**src/rtl/oka_32bit_seq.sv**
```systemverilog
// Iterative carry-less 32x32 Karatsuba multiplier sharing one 16x16 carry-less core.
// Latency: product registered 3 edges after accept; one product per 4 cycles max.
// Backpressure: result held in DONE until out_ready; new request accepted same cycle.
module oka_32bit_seq #(
    parameter int N = 32
) (
    input  logic             clk,
    input  logic             rst,
    input  logic             in_valid,
    output logic             in_ready,
    input  logic [N-1:0]     a,
    input  logic [N-1:0]     b,
    output logic             out_valid,
    input  logic             out_ready,
    output logic [2*N-2:0]   y,
    output logic             busy
);

    localparam int H = N / 2;

    typedef enum logic [2:0] {
        IDLE,
        M0,
        M1,
        M2,
        DONE
    } state_t;

    state_t            state;
    state_t            state_nxt;
    logic              accept;
    logic [N-1:0]      a_q;
    logic [N-1:0]      b_q;
    logic [2*H-2:0]    z0;
    logic [2*H-2:0]    z1;
    logic [H-1:0]      mul_a;
    logic [H-1:0]      mul_b;
    logic [2*H-2:0]    mul_p;
    logic [2*H-2:0]    mid;
    logic [2*N-2:0]    y_nxt;

    // Handshake: accept from IDLE, or from DONE while the result is consumed.
    always_comb begin
        in_ready = (state == IDLE) || ((state == DONE) && out_ready);
        accept   = in_valid && in_ready;
    end

    // Select the operand halves for the shared core according to the current phase.
    always_comb begin
        mul_a = a_q[H-1:0];
        mul_b = b_q[H-1:0];
        case (state)
            M1: begin
                mul_a = a_q[H-1:0] ^ a_q[N-1:H];
                mul_b = b_q[H-1:0] ^ b_q[N-1:H];
            end
            M2: begin
                mul_a = a_q[N-1:H];
                mul_b = b_q[N-1:H];
            end
            default: begin
                mul_a = a_q[H-1:0];
                mul_b = b_q[H-1:0];
            end
        endcase
    end

    // Shared HxH carry-less multiplier: XOR of shifted partial products.
    always_comb begin
        mul_p = '0;
        for (int i = 0; i < H; i++) begin
            if (mul_b[i]) begin
                mul_p = mul_p ^ ({{(H-1){1'b0}}, mul_a} << i);
            end
        end
    end

    // Karatsuba recombination in M2, where the core output is z2.
    always_comb begin
        mid   = z0 ^ z1 ^ mul_p;
        y_nxt = {{N{1'b0}}, z0}
              ^ ({{N{1'b0}}, mid} << H)
              ^ ({{N{1'b0}}, mul_p} << N);
    end

    // Next-state logic for the phase sequencer.
    always_comb begin
        state_nxt = state;
        case (state)
            IDLE:    if (accept) state_nxt = M0;
            M0:      state_nxt = M1;
            M1:      state_nxt = M2;
            M2:      state_nxt = DONE;
            DONE: begin
                if (out_ready) begin
                    state_nxt = accept ? M0 : IDLE;
                end
            end
            default: state_nxt = IDLE;
        endcase
    end

    // State register plus registered status flags derived from the next state.
    always_ff @(posedge clk or posedge rst) begin
        if (rst) begin
            state     <= IDLE;
            out_valid <= 1'b0;
            busy      <= 1'b0;
        end else begin
            state     <= state_nxt;
            out_valid <= (state_nxt == DONE);
            busy      <= (state_nxt != IDLE);
        end
    end

    // Datapath: operands load only on accept; sub-products and result load in their phase.
    always_ff @(posedge clk or posedge rst) begin
        if (rst) begin
            a_q <= '0;
            b_q <= '0;
            z0  <= '0;
            z1  <= '0;
            y   <= '0;
        end else begin
            if (accept) begin
                a_q <= a;
                b_q <= b;
            end
            if (state == M0) z0 <= mul_p;
            if (state == M1) z1 <= mul_p;
            if (state == M2) y  <= y_nxt;
        end
    end

endmodule

```
**config.mk**
```make
export PLATFORM = ihp-sg13g2
export DESIGN_NAME = oka_32bit_seq
export DESIGN_NICKNAME = d
export VERILOG_FILES = /design/src/rtl/oka_32bit_seq.sv
export SDC_FILE = /design/constraint.sdc
export NUM_CORES = 1
export LEC_CHECK = 0
export ABC_AREA = 1
export BUFFER_PORTS_ARGS = -buffer_cell sg13g2_buf_2
export CORE_MARGIN = 17
export CORE_UTILIZATION = 55
export DETAILED_ROUTE_END_ITERATION = 10
export PLACE_DENSITY = 0.79
export SYNTH_ARGS = -nofsm -noshare
export SYNTH_HDL_FRONTEND = slang
export SYNTH_SLANG_ARGS = --single-unit
```
**constraint.sdc**
```tcl
create_clock -name clk -period 3.5 [get_ports clk]
set_input_delay 0.175 -clock clk [delete_from_list [all_inputs] [get_ports clk]]
set_output_delay 0.175 -clock clk [all_outputs]
set_load 0.02 [all_outputs]
```
# Word-level counts from Yosys, hierarchy flattened
# Cells that the tools add are included.
# totals
elab_cells	61
regBits	194
# op_classes
n_reduce_logical	5
muxes	22
eq_ne	5
bitwise_logic	21
# ops
op	n
$mux W31	15
$xor A31 B31 Y31	3
$pmux W16 S2	2
$xor A47 B63 Y63	1
$xor A31 B47 Y47	1
$xor A16 B16 Y16	2
$xor A31 B17 Y31	1
$xor A31 B18 Y31	1
$xor A31 B19 Y31	1
$xor A31 B20 Y31	1
$xor A31 B21 Y31	1
$xor A31 B22 Y31	1
$xor A31 B23 Y31	1
$xor A31 B24 Y31	1
$xor A31 B25 Y31	1
$xor A31 B26 Y31	1
$xor A31 B27 Y31	1
$xor A31 B28 Y31	1
$xor A31 B29 Y31	1
$xor A31 B30 Y31	1
$mux W16	1
$pmux W3 S5	1
$eq A3 B2 Y1 const B	2
$eq A3 B3 Y1 const B	2
7 further kinds	9

# Logic depth before layout (Yosys ltp)
# Gate-level depths: netlist (run 1).
# depth
word_depth	36
ltp_mapped	22
depth_no_buf	19

# Worst setup path after synthesis (run 1)
# Ideal clock, no wire load.
# synth_path
path_kind	reg-to-reg
from	reg out_valid (netlist name)
to	reg y[40]
t_arrival_ps	1749
path_stages_with_launch	17
path_buffers	5
setup_slack_ps	1625
required_time_ps	3374
setup_ps	126
synth_period_minus_slack_ps	1875
cell_sequence	dfrbpq_1 > inv_4 > nand3_1 > buf_8 > buf_16 > buf_16 > buf_16 > nand2_2 > xnor2_1 > buf_8 > nand2_1 > xnor2_1 > xnor2_1 > xnor2_1 > xor2_1 > xnor2_1 > a21oi_1
# synth_rtl
element	line_no	rtl
to (signal assigned)	131	if (state == M2) y <= y_nxt;
to (decl)	15	output logic [2*N-2:0] y,

# Worst setup path after layout (run 1)
# layout_path
from	reg state[1]
to	reg y[27]
# layout_via
elab_chain_len	36
# layout_rtl
element	line_no	rtl
from (decl)	29	state_t state;
from (signal assigned)	110	state <= state_nxt;
$eq A3 B2 Y1 (on tied branches)	52, 131	
$pmux W16 S2	52	case (state)
$mux W16	72	if (mul_b[i]) begin
$xor A31 B17 Y31	73	mul_p = mul_p ^ ({{(H-1){1'b0}}, mul_a} << i);
$mux W31	72	
$xor A31 B18 Y31	73	
$mux W31	72	
$xor A31 B19 Y31	73	
(+20 left out)	--	
$mux W31	72	
$xor A31 B30 Y31	73	
$mux W31	72	
$xor A31 B31 Y31	73	
$mux W31	72	
$xor A31 B31 Y31	80	mid = z0 ^ z1 ^ mul_p;
$xor A31 B47 Y47	82	^ ({{N{1'b0}}, mid} << H)
$xor A47 B63 Y63	83	^ ({{N{1'b0}}, mul_p} << N);
# Parallel ways exist; a longest one is shown, timed or not.
# A chain may end at the register's enable or synchronous reset.

==> impl.org, run 1 <==
** Drt
- For this block, the initial DRC count from the detailed router was 580.
- In this run the remaining antenna-violating nets after routing total 0.
- The first TritonRoute pass finished after 5 iterations.
- Via count of the routed design :: 10870
- Average via count per standard cell :: 5.997
- Overall routed net length :: 50090 µm
- After detailed routing, the number of remaining DRC violations is 0.
- DR WL/cell :: 27.64 µm

** Timing
- Setup repair after global routing left no endpoint under its margin.
- Max-fanout violation count :: 1
- Final Hold Fails :: 0
- Worst setup skew after layout :: 0.02493 ns
- Measured against its own limit, the worst slew margin works out to 72.16%.
- Worst Hold Slack :: 0.1082 ns
- Summed over all failing endpoints, the final setup total negative slack is 0 ns.
- For the pin with the worst max-slew slack, the measured transition is 0.6980 ns.
- Of the available clock period, the critical path in the final layout requires 79.44%.
- FMAX :: 359.6 MHz
- Setup violations remaining at the end of the flow were counted as 0.
- Tmin final :: 2.781 ns
- The final number of max-transition violations was 0.

** Yosys
- Number of nets produced by synthesis :: 1598
- Synthesis inferred 193 register bits.
- dfrbpq_1 takes more of the synthesized area than any other cell.
- Ranked by total cell area, the synthesized netlist is headed by dfrbpq_1, xnor2_1, nand2_1, mux2_1, nor2_1.
- Cell area after synthesis :: 0.02386 mm²
- Sequential cells were found to cover 39.62% of the synthesized design area.
- Mean post-synth cell area :: 15.60 µm²
- Synthesis instantiated 24 different standard cells from the library.
- Proportion of netlist area held by the largest area contributor :: 39.62%
- For this run, the number of Yosys warnings is 1.
- Number of standard cells after synthesis :: 1530

** Floorplan
- Initial Utilization :: 56.25%
- The die is 242.3 µm wide.
- The die covers 0.05871 mm².
- Placeable core region :: 0.04242 mm²
- Row generation in the floorplan step produced 54 rows.
- Tap insertion was completed with 0 tapcells.
- The die is 242.3 µm tall.
- Count of boundary I/O pins :: 134

** Worst setup path
- Category of the critical setup timing path :: reg -> reg
- The number of cells on the worst reg-to-reg path is 16.
- Required @ worst endpoint :: 3.75 ns
- By instance count, the cell type seen most on the critical path is nand2_2.
- Worst Setup End Kind :: register
- Worst reg2reg path endpoint :: y[27]
- Cell depth of the worst setup path :: 16
- Worst reg2reg setup slack :: 0.72 ns
- Cells along the critical path :: nand3_1 > buf_2 > nand2_1 > xnor2_1 > buf_1 > nand2_2 > xnor2_1 > nand2_2 > nand2_2 > xnor2_1 > nand2_1 > nand3_1 > nand2_2 > nand2b_2 > nand3_1 > nand2_2
- Launching point of the worst reg2reg path :: state[1]
- Critical Path Slowest Stage Cell :: xnor2_1
- For this run, the slowest stage of the critical path takes 0.41 ns.
- The number of buffers and inverters on the critical path is 2.
- The kind of cell with the highest combined delay along the critical path is simple AND/OR/NAND/NOR gates.
- The worst setup path is launched from a register.
- STA puts the critical path data arrival time at 3.03 ns.
- Maximum net fanout on the critical path :: 8

** Min path
- Along the worst hold path, the cell count comes to 4.
- Worst hold-check path type :: in -> reg
- In this run the most critical hold path is launched from out_ready.
- For hold timing, the worst endpoint is out_valid.

** Clock network
- In this run, CTS created clock tree buffers numbering 49.
- Clock-pin slew was measured on the worst setup and hold paths at 0.03 ns.
- Total clock sinks :: 193
- Clock Path Buffers :: 3
- Hold repair after CTS inserted 64 buffers.
- CTS placed an instance of buf_8 at the clock tree root.
- H-tree Lvls :: 5
- Postcts setup bufs :: 0
- PostCTS Resize Cnt :: 0
- TritonCTS built the clock tree.
- Clock latency on the worst-skew pair, taken at its later pin, is 0.39 ns.

** Placement
- At the end of routability-driven placement, the weighted congestion stood at 0.5736.
- Port buffering added 133 buffers.
- Cell area after placement :: 0.02465 mm²
- After legalization and detailed placement, the total HPWL measured 37890 µm.

** Run status
- Failing checks :: fanout limit
- The run finished, with violations left.

** Layout
- Layout Nets :: 1881
- Antenna diode count :: 0
- Count of fill cells added during filler insertion :: 2074
- The finished cells cover 0.02720 mm².
- Layout cell share with drive strength beyond 1 :: 15.29%
- Synth-to-Final Area Change :: 13.97%

** Global routing
- GR Overflow Total :: 0
- The via count of the first global-routing pass is 11070.
- Entering global routing, the biggest net connects 17 pins.
- Global routing used 11.37% of the available tracks.
- First-pass GRT wire length :: 77720 µm
- The number of antenna violations at the first check in global routing was 0.

** Job
- Max capacitance violation total :: 0
## how the worst max path moves through the flow
stage                   from  endpoint  slack [ns]
finish              state[1]     y[27]        0.72
global route        state[1]     y[27]        0.57
CTS                 state[1]     y[27]        0.79
detailed placement  state[1]     y[27]        0.80
global placement    state[1]     y[41]        0.91
floorplan                rst    a_q[0]        1.45
## cell usage after synthesis (all sizes together)
cell / n
nor3: 1
buf: 94
xor2: 60
nor2b: 12
o21ai: 9
mux2: 91
nand2b: 13
xnor2: 280
a21oi: 81
inv: 55
nand4: 3
nor2: 182
nand3: 57
dfrbpq: 193
nand2: 399
## cell families (layout without fill, tap and decap cells)
logic type,Yosys count,count (layout),share of synthesized area (%)
AO/OA/AOI/OAI,90,90,3.421
XOR/XNOR,340,340,20.68
buffers and inverters,149,431,7.101
AND/OR/NAND/NOR,667,667,22.26
flip-flops,193,193,39.62
multiplexers,91,91,6.919
## worst register-to-register path, stage by stage (launching register included)
cell	delay, ns
dfrbpq_1	0.28
nand3_1	0.31
buf_2	0.20
nand2_1	0.08
xnor2_1	0.41
buf_1	0.33
nand2_2	0.12
xnor2_1	0.13
nand2_2	0.09
nand2_2	0.05
xnor2_1	0.09
nand2_1	0.15
nand3_1	0.14
nand2_2	0.10
nand2b_2	0.04
nand3_1	0.12
nand2_2	0.05
## registers in the layout, summed over array words and instances, names as in the netlist
register,cells
out_valid,1
busy,1
a_q,32
z0,31
b_q,32
z1,31
state,2
y,63
## layout make-up
class	instances	area, µm²	share of cell area, %
Sequential cell	193	9455	34.76
Inverter	55	326.6	1.201
Timing Repair Buffer	326	3193	11.74
Clock buffer	49	1504	5.530
Multi-Input combinational cell	1188	12720	46.75
Clock inverter	1	5.443	0.02001
## per-stage QoR
step | util [%] | setup WS, ns | instances
after floorplan | - | 1.454 | 1530
after global placement | 58.09 | 0.9058 | 1698
after detailed placement | 58.09 | 0.7987 | 1698
after CTS | 64.11 | 0.7949 | 1812
after global routing | 64.11 | 0.5681 | 1812
final | 64.11 | 0.7194 | 1812
## cell usage in the layout, fill, tap and decap left out, drive strengths merged
| cell | Yosys | final |
|---|---|---|
| o21ai | 9 | 9 |
| nand2 | 399 | 399 |
| mux2 | 91 | 91 |
| nand3 | 57 | 57 |
| nand4 | 3 | 3 |
| nor2b | 12 | 12 |
| dfrbpq | 193 | 193 |
| inv | 55 | 56 |
| nor2 | 182 | 182 |
| a21oi | 81 | 81 |
| nand2b | 13 | 13 |
| dlygate4sd3 | 0 | 64 |
| buf | 94 | 311 |
| nor3 | 1 | 1 |
| xor2 | 60 | 60 |
| xnor2 | 280 | 280 |
## routing by layer
layer | track usage (%) | routed length (µm)
Metal2 | 26.91 | 24260
Metal3 | 18.61 | 22590
Metal4 | 0.7424 | 3056
Metal5 | 0.08315 | 182
Power of run 1 is not shown: default switching activity piles up to over one toggle a cycle in this logic, so the estimate is an artifact.
==> run 2: changes to the inputs <==
CORE_UTILIZATION = 61   (was 55)
PLACE_DENSITY = 0.83   (was 0.79)
clock period = 2.7 ns   (was 3.5 ns; I/O delays follow)
==> impl.org, run 2 (synthesis results as in run 1) <==
** Placement
- At the end of routability-driven placement, the weighted congestion stood at 0.5740.
- Input and output buffers added on the ports amount to 133.
- OpenSTA, run right after detailed placement, puts the worst setup slack at 0.1977 ns.
- After detailed placement, the total cell area comes to 0.02481 mm².
- Detailed placement finished with a half-perimeter wire length of 37350 µm.

** Layout
- Most frequent cells in the layout :: nand2_1, xnor2_1, dfrbpq_1
- Cell area after layout :: 0.02750 mm²
- 0 antenna diodes ended up in the layout.
- Registers with the highest flip-flop counts :: y (63), a_q (32), b_q (32)
- The register with the most flip-flops in the layout has 63 of them.
- Sequential cell area :: 0.009455 mm²
- Leaving out fill and tap cells, the most frequent cell in the layout is nand2_1.
- Synth-to-Final Area Change :: 15.25%
- Layout cell share with drive strength beyond 1 :: 15.91%
- Multi-input gate area :: 0.01272 mm²
- Share of the core filled with cells :: 72.32%
- Counting flops per register, the top entry is y.
- The final layout contains 1911 nets.
- Counting the fill cells in the layout gives 1663.

** Global routing
- Pin count of the biggest net entering global routing :: 17
- Overall fraction of global-route tracks in use :: 12.24%
- Vias in the first global route :: 11150
- GR Overflow Total :: 0
- The number of antenna violations at the first check in global routing is 0.
- The first global-routing pass estimated 77310 µm of wire.

** Clock network
- Inserted Clock Buffers :: 49
- TritonCTS clock tree :: built
- In this run the number of H-tree levels came out at 5.
- Clock Path Buffers :: 3
- For the worst-skew pair, the clock arrives at the later sink with an insertion delay of 0.39 ns.
- Clock-pin slew was measured on the worst setup and hold paths at 0.03 ns.
- The cell sitting at the root of the clock tree is a buf_8.
- Total clock sinks :: 193

** Worst setup path
- Category of the critical setup timing path :: reg -> reg
- For the worst flop-to-flop path, the logic depth is 17.
- STA puts the critical path data required time at 2.97 ns.
- Launching point of the worst reg2reg path :: state[1]
- The setup check on the worst reg-to-reg path leaves a slack of 0.23 ns.
- Worst reg2reg path endpoint :: y[27]
- Worst Setup End Kind :: register
- At the worst endpoint, the arrival time is 2.75 ns.
- Worst Setup Start Kind :: register
- Maximum net fanout on the critical path :: 8

** Run status
- Run status :: complete, but fails checks
- Failing checks :: fanout limit

** Floorplan
- The floorplan step defined a die boundary enclosing 0.05373 mm².
- The initialized floorplan defines 51 standard-cell rows.
- Chip Height :: 231.8 µm
- During I/O placement, the number of pins put on the boundary was 134.
- The die is 231.8 µm wide.
- Initial Utilization :: 62.75%
- The total area inside the core boundary comes to 0.03803 mm².
- For this floorplan the total number of well-tap instances is 0.

** Drt
- Via count of the routed design :: 11060
- Overall routed net length :: 50040 µm
- In this run the remaining antenna-violating nets after routing total 0.
- The detailed router finished its first iteration with 733 violations.
- DR WL/cell :: 27.17 µm
- After detailed routing, the number of vias per cell comes to 6.004.
- In the routed design, unresolved DRC markers number 0.
- The first TritonRoute pass finished after 5 iterations.

** Timing
- Final clock period utilization by the worst path :: 91.62%
- Setup violations remaining at the end of the flow were counted as 0.
- Setup repair after global routing missed its margin :: no
- Worst-case setup margin in the final layout :: 0.2263 ns
- FMAX :: 404.3 MHz
- At the pin with the least slew margin, the transition time is 0.5361 ns.
- Tmin final :: 2.474 ns
- Total Neg Setup Slack :: 0 ns
- The final number of max-transition violations came to 0.
- The hold violation count in the final report is 0.
- Measured against its own limit, the worst slew margin works out to 78.62%.
- Worst setup skew after layout :: 0.02965 ns
- The number of max-fanout violations in the final report is 1.

** Job
- Max-cap violations in this run came to 0.

** Min path
- Worst hold-check path type :: in -> async
==> run 2: per-layer routing <==
metal / global-route usage, % / up-vias / routed length [µm]
Metal2: 30.01 / 5029 / 24620
Metal4: 1.108 / 14 / 3569
Metal1: - / 5560 / -
Metal3: 19.16 / 457 / 21750
Metal5: 0 / - / 98
==> run 2: final cells by class <==
| class | instances | share of cell area (%) |
|---|---|---|
| Timing Repair Buffer | 356 | 12.72 |
| Inverter | 55 | 1.187 |
| Clock buffer | 49 | 5.469 |
| Clock inverter | 1 | 0.01979 |
| Multi-Input combinational cell | 1188 | 46.23 |
| Sequential cell | 193 | 34.38 |
==> run 2: worst max-delay path by stage <==
stage | slack (ns) | start | endpoint
final | 0.23 | state[1] | y[27]
after global routing | 0.003 | state[1] | y[24]
after CTS | 0.19 | state[1] | y[27]
after detailed placement | 0.20 | state[1] | y[27]
after global placement | 0.28 | state[1] | y[45]
after floorplan | 0.69 | rst | a_q[0]
==> run 2: metrics by stage <==
stage / hold WS (ns) / instances
2_1_floorplan: 0.2663 / 1530
3_3_place_gp: 0.2779 / 1716
3_5_place_dp: 0.2807 / 1716
4_1_cts: 0.007353 / 1830
5_1_grt: 0.01078 / 1842
6_report: 0.08373 / 1842
==> run 2: critical path, stage by stage (launching register included) <==
cell and delay, ns:
dfrbpq_1 0.28, inv_4 0.05, nor2_2 0.16, buf_1 0.17
buf_1 0.14, nand2_1 0.11, xnor2_1 0.16, buf_1 0.25
nor2_1 0.11, xnor2_1 0.15, nand2_2 0.07, nand2_2 0.06
xnor2_1 0.09, nand2_1 0.07, nand3_1 0.21, nand3_1 0.11
nand3_1 0.12, nand2_2 0.04
==> run 2: timing repair <==
item / CTS / global route
gates resized for setup: 0 / 1
setup buffers: 0 / 11
setup endpoints to repair: 0 / 8
hold buffers: 64 / 1
endpoints found under the hold margin: 64 / 1
Power of run 2 is left out for the same reason.
==> run 3: changes to the inputs <==
SETUP_SLACK_MARGIN = 0.5   (was default)
==> impl.org, run 3 (synthesis results as in run 1) <==
** Run status
- Run status :: complete, but fails checks
- Failing checks :: fanout limit

** Layout
- Most common cell after layout, fill and taps aside :: nand2_1
- Fill cells in the final layout number 1507.
- In the layout the commonest cells are nand2_1, xnor2_1, buf_2.
- The register with the most flip-flops in the layout has 63 of them.
- Layout Nets :: 2043
- In the final layout, the registers with the most flip-flops are y (63), a_q (32), b_q (32).
- Layout cell share with drive strength beyond 1 :: 20.21%
- After the flow finishes, the layout carries non-filler instances totaling 1974.
- The register with the most flip-flops in the final layout is y.
- From synthesis to final layout, the design area changed by 21.74%.
- The number of antenna diodes in the final layout is 0.
- Summing all non-filler instances in the final layout gives an area of 0.02905 mm².

** Clock network
- Counting the buffers created by CTS gives 49.
- Total clock sinks :: 193
- TritonCTS clock tree :: built
- The cell sitting at the root of the clock tree is a buf_8.
- Clock Path Buffers :: 3
- Clock insertion delay at the later pin of the skew report :: 0.39 ns
- Clock-pin slew was measured on the worst setup and hold paths at 0.03 ns.
- H-tree Lvls :: 5

** Global routing
- Metal3 GRT Util :: 19.56%
- The global routing stage identified its most utilized layer as Metal2.
- Vias in the first global route :: 11430
- GR Overflow Total :: 0
- Number of antenna violations at the first check in global routing :: 0
- Global routing used 12.64% of the available tracks across all layers.
- Entering global routing, the biggest net connects 17 pins.
- Metal4 Use GR :: 1.254%
- First-pass GRT wire length :: 79620 µm
- Metal2 Resource Use GR :: 31.16%

** Timing
- Derived from the worst setup path, the maximum achievable clock frequency is 449.4 MHz.
- At the pin with the least slew margin, the transition time is 0.4997 ns.
- Final slew viol count :: 0
- Final setup violation count :: 0
- Clock skew on the completed layout was measured at 0.02516 ns.
- The hold violation count in the final report is 0.
- Setup repair after global routing could not meet its margin everywhere.
- Tmin final :: 2.225 ns
- The worst pin sits at a relative slew slack of 80.07%.
- Final hold analysis gives a worst-case slack of 0.08630 ns.
- Final clock period utilization by the worst path :: 82.42%
- Total Neg Setup Slack :: 0 ns
- The number of max-fanout violations in the final report is 1.

** Drt
- Summed over all layers, the routed wires come to 54370 µm.
- Post-DRT Antenna Nets :: 0
- Number of design rule violations left after detail routing :: 0
- Via count of the routed design :: 11870
- Detailed-router iteration count before antenna repair :: 5
- Number of DRC violations after detailed-routing iteration 0 :: 779
- After detailed routing, the average wire length per cell comes to 27.54 µm.
- After detailed routing, the number of vias per cell comes to 6.012.

** Floorplan
- Placeable core region :: 0.03803 mm²
- Measured along the x axis, the die boundary spans 231.8 µm.
- Placement Rows :: 51
- In this run the count of I/O pins placed on the die edge is 134.
- The die is 231.8 µm tall.
- Die footprint :: 0.05373 mm²
- Initial Utilization :: 62.75%
- Across the placement rows, the number of tap cells is 0.

** Job
- Max-cap violations in this run came to 0.

** Min path
- Worst hold-check path type :: in -> async

** Placement
- HPWL after DPL :: 37350 µm
- Counting tap cells, the placed design contains a total of 1716 instances.
- Input and output buffers added on the ports amount to 133.
- Last weighted congestion value of the routability-driven placer :: 0.5740
- Cell area after placement :: 0.02481 mm²

** Worst setup path
- At the worst endpoint, the arrival time is 2.50 ns.
- The worst setup path is launched from a register.
- Required @ worst endpoint :: 2.97 ns
- Maximum net fanout on the critical path :: 5
- Worst Setup End Kind :: register
- Category of the critical setup timing path :: reg -> reg
## run 3: cell types whose count changed in the layout (fill, tap and decap cells not counted)
cell      before  now
buf_4          1   12
buf_1        139  186
dfrbpq_1     193  190
dfrbpq_2       0    3
nor2_1       176  174
buf_2        148  201
buf_8         36   57
nand2_1      327  311
nand2_2       72   88
nor2_2         6    8
## run 3: timing repair
action,in CTS,in global routing
hold buffers,64,1
endpoints found under the hold margin,64,1
pin swaps,29,68
resized for setup,7,59
setup buffers,60,83
setup endpoints to repair,71,80
## run 3: per-stage QoR
stage	util [%]	worst slack, ns
after floorplan	-	0.6941
after global placement	65.25	0.2821
after detailed placement	65.25	0.1977
after CTS	73.90	0.4566
after global routing	76.39	0.2970
final	76.39	0.4746
## run 3: layout make-up
cell class / instances / area (µm²) / area share, %
multi-input cells: 1188 / 12780 / 43.99
flip-flops and latches: 193 / 9460 / 32.56
repair buffers: 488 / 4975 / 17.12
clock buffers: 49 / 1504 / 5.177
inverters: 55 / 326.6 / 1.124
clock inverters: 1 / 5.443 / 0.01874
## run 3: layer usage
layer | wire (µm) | vias up
Metal3 | 23000 | 601
Metal4 | 4545 | 16
Metal5 | 101 | -
Metal2 | 26730 | 5432
Metal1 | - | 5818
## run 3: critical path: stages (launching register included)
cell	delay, ns
dfrbpq_2	0.22
inv_4	0.03
nor2_2	0.12
buf_8	0.12
buf_4	0.10
nand2_2	0.06
inv_1	0.05
xnor2_1	0.17
buf_2	0.13
nand2_1	0.12
xnor2_1	0.17
nand2_1	0.08
nand2_1	0.07
nand2_1	0.04
nand2_1	0.13
nand2_2	0.08
nand3_1	0.10
buf_4	0.11
nand3_1	0.04
nand3_1	0.12
nand2_1	0.05
## run 3: path summary, 6_finish.rpt
path                       cells after the start        to  slack (ns)     start
max                                           20     y[45]        0.47  state[1]
min                                            2    z0[14]        0.09       rst
max reg2reg                                   20     y[45]        0.47  state[1]
min reg2reg                                    2     y[18]        0.29     y[18]
max in group asynchronous                      5     y[50]        1.77       rst
min in group clk                               3  state[0]        0.09  in_valid
Power of run 3 is left out for the same reason.
